===== src/rtl/lcd_frame_streamer.sv =====
// lcd_frame_streamer: fetches bitmap rows and streams a full-window RGB565 frame to an ST7735-class SPI LCD.
module lcd_frame_streamer #(
   parameter int          LCD_H    = 162,
   parameter int          LCD_W    = 132,
   parameter int          CLK_DIV  = 2,
   parameter logic [15:0] FG_COLOR = 16'hFFFF,
   parameter logic [15:0] BG_COLOR = 16'h0000
) (
   input  logic             clk,
   input  logic             rst,
   input  logic             start,
   output logic [7:0]       ram_addr,
   input  logic [LCD_W-1:0] ram_data,
   output logic             lcd_sclk,
   output logic             lcd_mosi,
   output logic             lcd_cs_n,
   output logic             lcd_dc,
   output logic             busy,
   output logic             frame_done
);
   localparam int PW = $clog2(CLK_DIV + 1);
   localparam int CW = $clog2(LCD_W + 1);
   typedef enum logic [2:0] {IDLE, HDR, FETCH, PIX, FIN} state_t;
   state_t state;
   logic [PW-1:0] ph;
   logic [3:0] nb, hi, hn;
   logic [15:0] sh, pw, fw_word;
   logic [7:0] hb;
   logic [CW-1:0] cl;
   logic [LCD_W-1:0] rowbuf;
   logic fw, ph_end, bit_end, unit_end;
   function automatic logic [7:0] hdr_byte(input logic [3:0] i);
      return i == 4'd0 ? 8'h2A : i == 4'd4 ? 8'(LCD_W - 1) : i == 4'd5 ? 8'h2B :
             i == 4'd9 ? 8'(LCD_H - 1) : i == 4'd10 ? 8'h2C : 8'h00;
   endfunction
   function automatic logic [15:0] color(input logic b);
      return b ? FG_COLOR : BG_COLOR;
   endfunction
   assign lcd_mosi = sh[15];
   always_comb begin
      hn = hi + 4'd1;
      hb = hdr_byte(hn);
      pw = color(rowbuf[0]);
      fw_word = color(ram_data[0]);
      ph_end = ph == PW'(CLK_DIV - 1);
      bit_end = ph_end && lcd_sclk;
      unit_end = bit_end && nb == 4'd0;
   end
   always_ff @(posedge clk) begin
      if (rst) begin
         state <= IDLE;
         lcd_cs_n <= 1'b1;
         lcd_sclk <= 1'b0;
         lcd_dc <= 1'b0;
         busy <= 1'b0;
         frame_done <= 1'b0;
         ram_addr <= 8'd0;
         ph <= '0;
         nb <= 4'd0;
         hi <= 4'd0;
         sh <= 16'd0;
         cl <= '0;
         rowbuf <= '0;
         fw <= 1'b0;
      end else begin
         case (state)
            IDLE: begin
               frame_done <= 1'b0;
               if (start && !frame_done) begin
                  state <= HDR;
                  lcd_cs_n <= 1'b0;
                  busy <= 1'b1;
                  ram_addr <= 8'd0;
                  hi <= 4'd0;
                  sh <= {8'h2A, 8'h00};
                  lcd_dc <= 1'b0;
                  nb <= 4'd7;
                  ph <= '0;
               end
            end
            HDR, PIX: begin
               ph <= ph_end ? '0 : ph + PW'(1);
               if (ph_end) lcd_sclk <= !lcd_sclk;
               if (bit_end && nb != 4'd0) begin
                  sh <= sh << 1;
                  nb <= nb - 4'd1;
               end
               if (unit_end) begin
                  if (state == HDR) begin
                     if (hi == 4'd10) state <= FETCH;
                     else begin
                        hi <= hn;
                        sh <= {hb, 8'h00};
                        lcd_dc <= !(hn == 4'd5 || hn == 4'd10);
                        nb <= 4'd7;
                     end
                  end else if (cl == '0) begin
                     if (ram_addr == 8'(LCD_H - 1)) state <= FIN;
                     else begin
                        ram_addr <= ram_addr + 8'd1;
                        state <= FETCH;
                     end
                  end else begin
                     cl <= cl - CW'(1);
                     sh <= pw;
                     rowbuf <= rowbuf >> 1;
                     nb <= 4'd15;
                  end
               end
            end
            FETCH: begin
               // address settles in the first cycle, row is captured at the end of the second
               fw <= 1'b1;
               if (fw) begin
                  fw <= 1'b0;
                  rowbuf <= ram_data >> 1;
                  sh <= fw_word;
                  nb <= 4'd15;
                  cl <= CW'(LCD_W - 1);
                  lcd_dc <= 1'b1;
                  state <= PIX;
               end
            end
            FIN: begin
               lcd_cs_n <= 1'b1;
               frame_done <= 1'b1;
               busy <= 1'b0;
               sh <= 16'd0;
               lcd_dc <= 1'b0;
               state <= IDLE;
            end
            default: state <= IDLE;
         endcase
      end
   end
endmodule


===== config.mk =====
export PLATFORM = ihp-sg13g2
export DESIGN_NAME = lcd_frame_streamer
export DESIGN_NICKNAME = d
export VERILOG_FILES = /design/src/rtl/lcd_frame_streamer.sv
export SDC_FILE = /design/constraint.sdc
export NUM_CORES = 1
export LEC_CHECK = 0
export ABC_CLOCK_PERIOD_IN_PS = 1900
export BUFFER_PORTS_ARGS = -buffer_cell sg13g2_buf_2
export CORE_MARGIN = 20
export CORE_UTILIZATION = 53
export DETAILED_ROUTE_END_ITERATION = 10
export HOLD_SLACK_MARGIN = 0.1
export PLACE_DENSITY = 0.76
export REMOVE_ABC_BUFFERS = 1
export SKIP_LAST_GASP = 1
export SYNTH_ARGS = -nofsm -noshare
export SYNTH_HDL_FRONTEND = slang
export SYNTH_SLANG_ARGS = --single-unit

===== constraint.sdc =====
create_clock -name clk -period 1.9 [get_ports clk]
set_clock_uncertainty 0.1 [all_clocks]
set_input_delay 0.285 -clock clk [delete_from_list [all_inputs] [get_ports clk]]
set_output_delay 0.285 -clock clk [all_outputs]
set_load 0.1 [all_outputs]

==> results of run 1 <==
-- power by group --
| part | switching, mW | internal, mW |
|---|---|---|
| logic | 0.535 | 0.518 |
| clock network | 1.23 | 2.51 |
| registers | 0.0645 | 5.37 |
| total | 1.82 | 8.40 |
-- layout make-up --
type / count / area [um2]
multi-input cells: 811 / 8700
flip-flops and latches: 182 / 8916
fillers: 1627 / 10780
clock buffers: 49 / 1504
repair buffers: 350 / 3658
tie cells: 182 / 1321
inverters: 18 / 97.98
clock inverters: 10 / 54.43
-- cells in the final DEF, fill, tap and decap left out, types with 3 or more instances in the layout --
master         count
buf_16            16
dfrbpq_1         182
nor2b_1           12
nand2_1           21
dlygate4sd3_1     76
buf_8             38
a21oi_1           48
nor4_1             6
tiehi            182
nand4_1           12
o21ai_1           43
a221oi_1           6
nor2_1           261
and2_1             7
buf_1             87
xor2_1             4
inv_1             28
nor3_1           103
buf_2            179
nand3b_1           6
nand3_1            6
and3_1             4
nor2_2            56
nor3_2            40
mux2_1           138
nand2b_1          13
a21o_1             4
or2_1              4
buf_4              3
a22oi_1            6
-- layer usage --
layer   vias up  global-route usage  routed length, um  share of wire
Metal5        -                   0                  0              0
Metal4        0            0.002516                890          0.024
Metal3      158              0.1517              16460           0.44
Metal2     3820              0.2400              20340           0.54
Metal1     4686                   -                  -              -
-- path summary, 6_finish.rpt --
kind | slack [ns] | cells after the start | end | start
max reg2reg | 0.19 | 9 | rowbuf[128] | nb[0]
min reg2reg | 0.19 | 2 | ph[1] | ph[1]
max | 0.19 | 9 | rowbuf[128] | nb[0]
min | 0.12 | 4 | rowbuf[0] | ram_data[1]
-- sequential cells by signal, indices dropped and copies added (netlist names), 2 cells and up --
register / cells
ph: 2
hi: 4
rowbuf: 131
nb: 4
cl: 8
state: 3
ram_addr: 8
sh: 16
-- worst reg2reg max path, stage delays in order (launching register included) --
cell and delay, ns:
dfrbpq_1 0.21, or4_1 0.28, nor2_2 0.10, nand3_1 0.13
a21oi_1 0.13, buf_4 0.15, buf_2 0.12, buf_1 0.16
nor2_1 0.07, nor3_1 0.11
-- logic make-up (layout without fill, tap and decap cells) --
group | after synthesis | in the layout
AND/OR/NAND/NOR | 557 | 557
flip-flops | 182 | 182
multiplexers | 138 | 138
AO/OA/AOI/OAI | 110 | 110
buffers and inverters | 110 | 427
XOR/XNOR | 6 | 6
other | 1 | 182
==> summary.txt, run 1 <==
STA
  – Setup TNS: 0 ns
  – Endpoints failing setup: 0
  – Fin. max-slew vios: 0
  – Tcrit/Tclk final: 0.8975
  – Slew headroom: 0.8391
  – Worst-margin pin slew: 0.4034 ns
  – Post-route minimum period: 1.705 ns
  – Worst setup margin: ~0.19 ns
  – Max frequency: between 0.5 and 0.6 GHz
  – RSZ-0062 raised after global routing: no
  – Final hold vios: 0
  – WHS: around 0.12 ns
  – Pins over their fanout limit: 1

Clock network
  – Root Driver: buf_8
  – Postcts setup bufs: 0
  – CTS-repair resized insts: 0
  – CTS sink count: ~180
  – Worst-Skew Late Latency: 0.37 ns
  – Post-CTS Hold Buffers: 76
  – H-tree Lvls: 5
  – Clock-pin slew on the worst setup and hold paths: 0.03 ns
  – TritonCTS clock tree: done
  – Clock buffer depth: 3
  – Clock buffer count from CTS: between 40 and 50

Synthesis
  – XOR/XNOR share of the synthesized area: 0.004582
  – #FFs+latches synth: approximately 180
  – Syn. warnings: 1
  – Compound-gate portion of the synthesized area: 0.05641
  – Top cells by area in the synthesized netlist: dfrbpq_1 (47%), mux2_1 (13%), nor2_1 (10%)
  – Main synth FF type: dfrbpq_1
  – Mean Syn Cell Area: between 15 and 20 um2
  – Synth unique cells: 37
  – Most common cell in the synthesized netlist: nor2_1
  – Simple-gate share of the synthesized area: 0.2650
  – Register area share after synthesis: 0.4691
  – Syn Inst Count: 1104
  – Multiplexer share of the synthesized area: 0.1317
  – Cell taking the most area after synthesis: dfrbpq_1
  – Main combinational cell family by area after synthesis: simple AND/OR/NAND/NOR gates
  – Post-synth top cells: nor2_1 (261), dfrbpq_1 (182), mux2_1 (138)
  – Synthesized area: around 19000 um2
  – Synth top area share: 0.4691

Setup path
  – WP data required: 2.03 ns
  – Buf/Inv on CP: 3
  – CP max FO: 8
  – Delay-heaviest family, CP: simple AND/OR/NAND/NOR gates
  – Crit-path cells: or4_1 > nor2_2 > nand3_1 > a21oi_1 > buf_4 > buf_2 > buf_1 > nor2_1 > nor3_1
  – Startpoint Class: flip-flop
  – Crit path max-delay cell type: or4_1
  – CP Capture Type: flip-flop
  – CP arrival: 1.83 ns
  – Crit Path Class: reg -> reg
  – Crit-path max cell delay: approximately 0.28 ns

Global route
  – Largest net degree at the start of global routing: 17
  – Total GRT Usage: 0.09619
  – Vias in the first global route: ~9300
  – Gr ovfl total: 0
  – Global-route wire length before repair: around 60 mm
  – Initial antenna violation count: 0

Floorplanning
  – Std cell rows: 49
  – Initial Util: 0.5426
  – I/O pin total: 149
  – Total die area: about 53000 um2
  – Core area: about 35000 um2
  – Die width: between 200 and 250 um
  – N_taps: 0
  – DIE HEIGHT: roughly 230 um

Routing
  – Routed wire length: about 38 mm
  – WL/cell: 23.53 um
  – Vias: 8664
  – First-pass DRT Iterations: 4
  – DR iter-0 viols: about 400
  – DRC viols: 0
  – Vias per inst: 5.408
  – Final ANT Viol Nets: 0

Outcome
  – Failing checks: fanout limit
  – Status: finished with violations

Power and ir drop
  – Power Total: about 10 mW
  – PD cells: around 420 nW/um2
  – Peak VDD IR: roughly 11 mV
  – Leak: 835.8 nW

Layout
  – Post-route cell area: between 20000 and 25000 um2
  – Final Non-Filler Cells: around 1600
  – Layout Utilization: 0.6923
  – Final net count: around 1700
  – Syn-to-layout area delta: 27.60%
  – Layout cell share with drive strength beyond 1: 0.2104
  – Ant diodes: 0

Place
  – DP Area: 21450 um2
  – Hpwl dp: 28.36 mm
  – Placer Congestion: 0.5452
  – IO buf count: ~150
  – Dpl ws: 0.2115 ns
  – Cell total after placement: approximately 1500

Job
  – Max-cap violations: 0

Hold path
  – Hold WC Path Type: in -> reg
(Power assumes the default switching activity.)
==> inputs of run 2 (changes only) <==
--- a/config.mk
+++ b/config.mk
@@ -7,6 +7,7 @@
 export LEC_CHECK = 0
 export ABC_CLOCK_PERIOD_IN_PS = 1900
 export BUFFER_PORTS_ARGS = -buffer_cell sg13g2_buf_2
+export CORE_ASPECT_RATIO = 1.1
 export CORE_MARGIN = 20
 export CORE_UTILIZATION = 53
 export DETAILED_ROUTE_END_ITERATION = 10
==> summary.txt, run 2 (synthesis results as in run 1) <==
STA
  – Tcrit/Tclk final: 0.9293
  – Max frequency: about 0.57 GHz
  – Worst-margin pin slew: between 0.4 and 0.5 ns
  – WHS: between 0.1 and 0.15 ns
  – Slew headroom: 0.8041
  – Pins over their fanout limit: 1
  – RSZ-0062 raised after global routing: no
  – Endpoints failing setup: 0
  – Post-route minimum period: 1.766 ns
  – Final hold vios: 0
  – Fin. max-slew vios: 0

Layout
  – Reg with most FFs: rowbuf
  – Layout Utilization: 0.7107
  – Register area: roughly 8900 um2
  – Most common cell after layout, fill and taps aside: nor2_1
  – Largest registers: rowbuf x131, sh x16
  – Commonest cells after routing, fill and taps aside: nor2_1 (261), dfrbpq_1 (182), tiehi (182)
  – Syn-to-layout area delta: 29.76%
  – Ant diodes: 0
  – Final net count: 1757
  – Area of the multi-input gates: 8706 um2
  – Largest register FFs: about 130
  – Layout cell share with drive strength beyond 1: 0.1994
  – Final Non-Filler Cells: between 1500 and 2000
  – Filler cell count in the final layout: 1539

Place
  – IO buf count: about 150
  – Hpwl dp: about 28 mm
  – Placer Congestion: ~0.55
  – Cell total after placement: between 1000 and 1500

Setup path
  – WP data required: 2.03 ns
  – Worst reg2reg path depth: 5
  – CP Launch Point: state[0]
  – Reg2reg end: hi[2]
  – Startpoint Class: flip-flop
  – Reg2reg start: state[0]
  – FF-to-FF setup slack: 0.13 ns
  – CP Capture Type: flip-flop
  – Worst Setup EP: hi[2]
  – Crit Path Class: reg -> reg
  – CP arrival: between 1.5 and 2 ns
  – CP max FO: 8

Clock network
  – Root Driver: buf_8
  – H-tree Lvls: 5
  – Clock buffer depth: 3
  – Clock-pin slew on the worst setup and hold paths: roughly 0.03 ns
  – TritonCTS clock tree: done
  – CTS sink count: 182
  – Worst-Skew Late Latency: between 0.3 and 0.4 ns
  – Postcts setup bufs: 0
  – Clock buffer count from CTS: between 40 and 50

Global route
  – Most used routing layer: Metal2
  – Vias in the first global route: approximately 9400
  – Global-route wire length before repair: roughly 62 mm
  – Metal2 GRT Util: 0.2528
  – GR Layer Usage Metal3: 0.1526
  – Total GRT Usage: 0.09912
  – Largest net degree at the start of global routing: 17
  – Gr ovfl total: 0
  – Initial antenna violation count: 0
  – Metal4 Usage GRT: 0.001321

Floorplanning
  – Initial Util: 0.5477
  – Total die area: approximately 53000 um2
  – N_taps: 0
  – Std cell rows: 51
  – Die width: ~220 um
  – I/O pin total: between 100 and 150
  – DIE HEIGHT: ~240 um
  – Core area: roughly 35000 um2

Routing
  – First-pass DRT Iterations: 5
  – DR iter-0 viols: 554
  – Vias: 9070
  – DRC viols: 0
  – Final ANT Viol Nets: 0
  – WL/cell: ~24 um
  – Vias per inst: ~5.6
  – Routed wire length: 39.03 mm

Job
  – Max-cap violations: 0

Power and ir drop
  – PD cells: roughly 420 nW/um2
  – Power Total: 10.29 mW
  – Leak: 808.1 nW
  – Peak VDD IR: between 20 and 25 mV
  – Seq pwr share: 0.528
  – Sw frac: 0.1805
  – Clock power share: 0.366
  – P_int: roughly 8.4 mW
  – Comb pwr share: 0.106
  – Psw: roughly 1.9 mW

Outcome
  – Failing checks: fanout limit
  – Status: finished with violations

Hold path
  – Hold WC Path Type: in -> reg
-- run 2: cell types whose count changed in the layout (fill, tap and decap cells not counted) --
cell	before	now
buf_1	87	110
buf_2	179	163
buf_4	3	1
buf_8	38	43
dlygate4sd3_1	76	94
nand2b_1	13	12
nand2b_2	0	1
-- run 2: routing by layer --
| metal | wire [um] | part of all wire | vias to the layer above |
|---|---|---|---|
| Metal1 | - | - | 4752 |
| Metal2 | 21310 | 0.55 | 4106 |
| Metal3 | 16540 | 0.42 | 212 |
| Metal4 | 1181 | 0.030 | 0 |
| Metal5 | 0 | 0 | - |
-- run 2: area by class of cell --
type,count,area share
tie cells,182,0.05356
flip-flops and latches,182,0.3615
inverters,18,0.003973
clock inverters,10,0.002207
multi-input cells,811,0.3530
clock buffers,49,0.06099
repair buffers,378,0.1647
-- run 2: how the worst min path moves through the flow --
stage | start | end | depth (start not counted)
2_1_floorplan | ph[1] | ph[1] | 2
3_3_place_gp | ph[1] | ph[1] | 2
3_5_place_dp | ph[1] | ph[1] | 2
4_1_cts | ram_data[59] | rowbuf[58] | 4
5_1_grt | ram_data[86] | rowbuf[85] | 4
6_report | ram_data[57] | rowbuf[56] | 4
-- run 2: what timing repair did --
action,CTS,global route
gates resized for setup,0,2
endpoints found under the hold margin,95,0
hold buffers,94,0
endpoints found under the setup margin,0,2
-- run 2: through the flow --
stage               cell area [um2]  setup WS (ns)  TNS (ns)
floorplan                     19030         -2.439   -321.05
global placement              21550         0.1868         0
detailed placement            21560         0.1699         0
CTS                           24650         0.1335         0
global route                  24660       0.009001         0
finish                        24660         0.1344         0
-- run 2: power groups by stage --
stage	clock (mW)	sequential [mW]	combinational (mW)
detailed placement	0	5.48	0.945
global route	3.96	5.45	1.19
floorplan	0	5.50	0.699
global placement	0	5.48	0.931
CTS	3.79	5.44	1.07
finish	3.76	5.44	1.09
-- run 2: worst max-delay path, stage by stage (launching register included) --
cell	delay, ns
dfrbpq_1	0.24
nand2b_1	0.28
buf_1	0.22
nor4_1	0.44
a21oi_1	0.22
nor3_1	0.13
==> inputs of run 3 (changes only) <==
--- a/config.mk
+++ b/config.mk
@@ -8,11 +8,10 @@
 export ABC_CLOCK_PERIOD_IN_PS = 1900
 export BUFFER_PORTS_ARGS = -buffer_cell sg13g2_buf_2
 export CORE_ASPECT_RATIO = 1.1
-export CORE_MARGIN = 20
 export CORE_UTILIZATION = 53
 export DETAILED_ROUTE_END_ITERATION = 10
 export HOLD_SLACK_MARGIN = 0.1
-export PLACE_DENSITY = 0.76
+export PLACE_DENSITY = 0.75
 export REMOVE_ABC_BUFFERS = 1
 export SKIP_LAST_GASP = 1
 export SYNTH_ARGS = -nofsm -noshare
==> summary.txt, run 3 (synthesis results as in run 1) <==
Outcome
  – Status: finished with violations
  – Failing checks: fanout limit

Power and ir drop
  – PD cells: approximately 420 nW/um2
  – Power Total: 10.27 mW
  – Leak: about 850 nW
  – Peak VDD IR: roughly 6.0 mV

Clock network
  – Clock buffer depth: 3
  – CTS sink count: approximately 180
  – Root Driver: buf_8
  – TritonCTS clock tree: done
  – H-tree Lvls: 5
  – Clock buffer count from CTS: 49
  – Clock-pin slew on the worst setup and hold paths: approximately 0.030 ns
  – Worst-Skew Late Latency: 0.38 ns

STA
  – Final hold vios: 0
  – Worst setup margin: between 0.1 and 0.15 ns
  – Worst-margin pin slew: around 0.38 ns
  – Endpoints failing setup: 0
  – Max frequency: between 0.5 and 0.6 GHz
  – Post-route minimum period: approximately 1.8 ns
  – RSZ-0062 raised after global routing: no
  – Pins over their fanout limit: 1
  – Slew headroom: 0.8501
  – Tcrit/Tclk final: 0.9386
  – Fin. max-slew vios: 0

Floorplanning
  – Total die area: a little over 50000 um2
  – N_taps: 0
  – Initial Util: 0.5372
  – I/O pin total: between 100 and 150
  – Std cell rows: 52
  – DIE HEIGHT: 233.6 um
  – Die width: around 220 um
  – Core area: 35380 um2

Global route
  – Vias in the first global route: between 9000 and 10000
  – Initial antenna violation count: 0
  – Gr ovfl total: 0
  – Largest net degree at the start of global routing: 17
  – Global-route wire length before repair: 60.54 mm
  – Total GRT Usage: 0.1016

Routing
  – WL/cell: between 20 and 25 um
  – Metal2 Wirelength: 21.42 mm
  – First-pass DRT Iterations: 5
  – DRC viols: 0
  – Routed wire length: 38.58 mm
  – DR iter-0 viols: 573
  – Wire length on Metal3: between 15 and 20 mm
  – Final ANT Viol Nets: 0
  – Vias per inst: roughly 5.5
  – Metal4 routed WL: approximately 1.3 mm
  – Top Metal Used: Metal4
  – Vias: approximately 9000

Layout
  – Syn-to-layout area delta: 29.32%
  – Reg with most FFs: rowbuf
  – Ant diodes: 0
  – Layout cell share with drive strength beyond 1: 0.2042
  – Final Non-Filler Cells: between 1500 and 2000
  – Commonest cells after routing, fill and taps aside: nor2_1 (261), dfrbpq_1 (182), tiehi (182)
  – Final net count: 1753
  – Largest registers: rowbuf x131, sh x16
  – Most common cell after layout, fill and taps aside: nor2_1
  – Filler cell count in the final layout: about 1600
  – Largest register FFs: 131

Place
  – Placer Congestion: between 0.5 and 0.6
  – IO buf count: between 100 and 150
  – Cell total after placement: between 1000 and 1500
  – Hpwl dp: roughly 27 mm
  – Dpl ws: ~0.11 ns

Hold path
  – Hold WC Path Type: in -> reg

Job
  – Max-cap violations: 0

Setup path
  – CP max FO: 8
  – Startpoint Class: flip-flop
  – CP arrival: between 1.5 and 2 ns
  – WP data required: 2.02 ns
  – Crit Path Class: reg -> reg
  – CP Capture Type: flip-flop
[run 3: changes by cell type in the layout (fill, tap and decap cells not counted), sizes merged]
| cell | change |
|---|---|
| buf | -5 |
| dlygate4sd3 | +1 |
[run 3: worst paths after layout]
path	depth (start not counted)	endpoint	from	slack, ns
max	9	rowbuf[105]	nb[1]	0.12
min	4	rowbuf[116]	ram_data[117]	0.12
max reg2reg	9	rowbuf[105]	nb[1]	0.12
min reg2reg	2	ph[1]	ph[1]	0.19
[run 3: per-layer routing]
metal | GRT usage | up-vias
Metal4 | 0.002580 | 0
Metal1 | - | 4746
Metal3 | 0.1512 | 191
Metal5 | 0 | -
Metal2 | 0.2632 | 4040
[run 3: power breakdown]
part           switching, mW  internal, mW
Combinational          0.540         0.531
Sequential            0.0646          5.37
Clock                   1.24          2.51
Total                   1.85          8.42
[run 3: what timing repair did]
action	4_1_cts	5_1_grt
hold endpoints to repair	94	1
gates resized for setup	0	5
hold buffers	94	1
endpoints found under the setup margin	0	46
setup buffers	0	1
[run 3: worst max-delay path: stages (launching register included)]
cell and delay [ns]:
dfrbpq_1 0.20, or4_1 0.29, nor2_2 0.14, nand3_1 0.17, a21oi_2 0.13, buf_8 0.11
buf_1 0.16, buf_1 0.15, nor2_1 0.05, nor3_1 0.13
[run 3: cell type report]
class                      count  area, um2  share of cell area
inverter                      18      97.98            0.003986
clock inverter                10      54.43            0.002215
tie                          182       1321             0.05374
multi-input combinational    811       8706              0.3542
clock buffer                  49       1504             0.06120
sequential                   182       8916              0.3628
timing repair buffer         374       3979              0.1619
[run 3: metrics by stage]
| stage | cell area, um2 | setup TNS (ns) | utilization | hold slack [ns] |
|---|---|---|---|---|
| 6_report | 24580 | 0 | 0.6947 | 0.1200 |
| 3_3_place_gp | 21440 | 0 | 0.6061 | 0.1641 |
| 3_5_place_dp | 21440 | 0 | 0.6061 | 0.1786 |
| 5_1_grt | 24580 | 0 | 0.6947 | 0.1005 |
| 4_1_cts | 24540 | 0 | 0.6935 | 0.1002 |
| 2_1_floorplan | 19030 | -321.05 | - | 0.1541 |
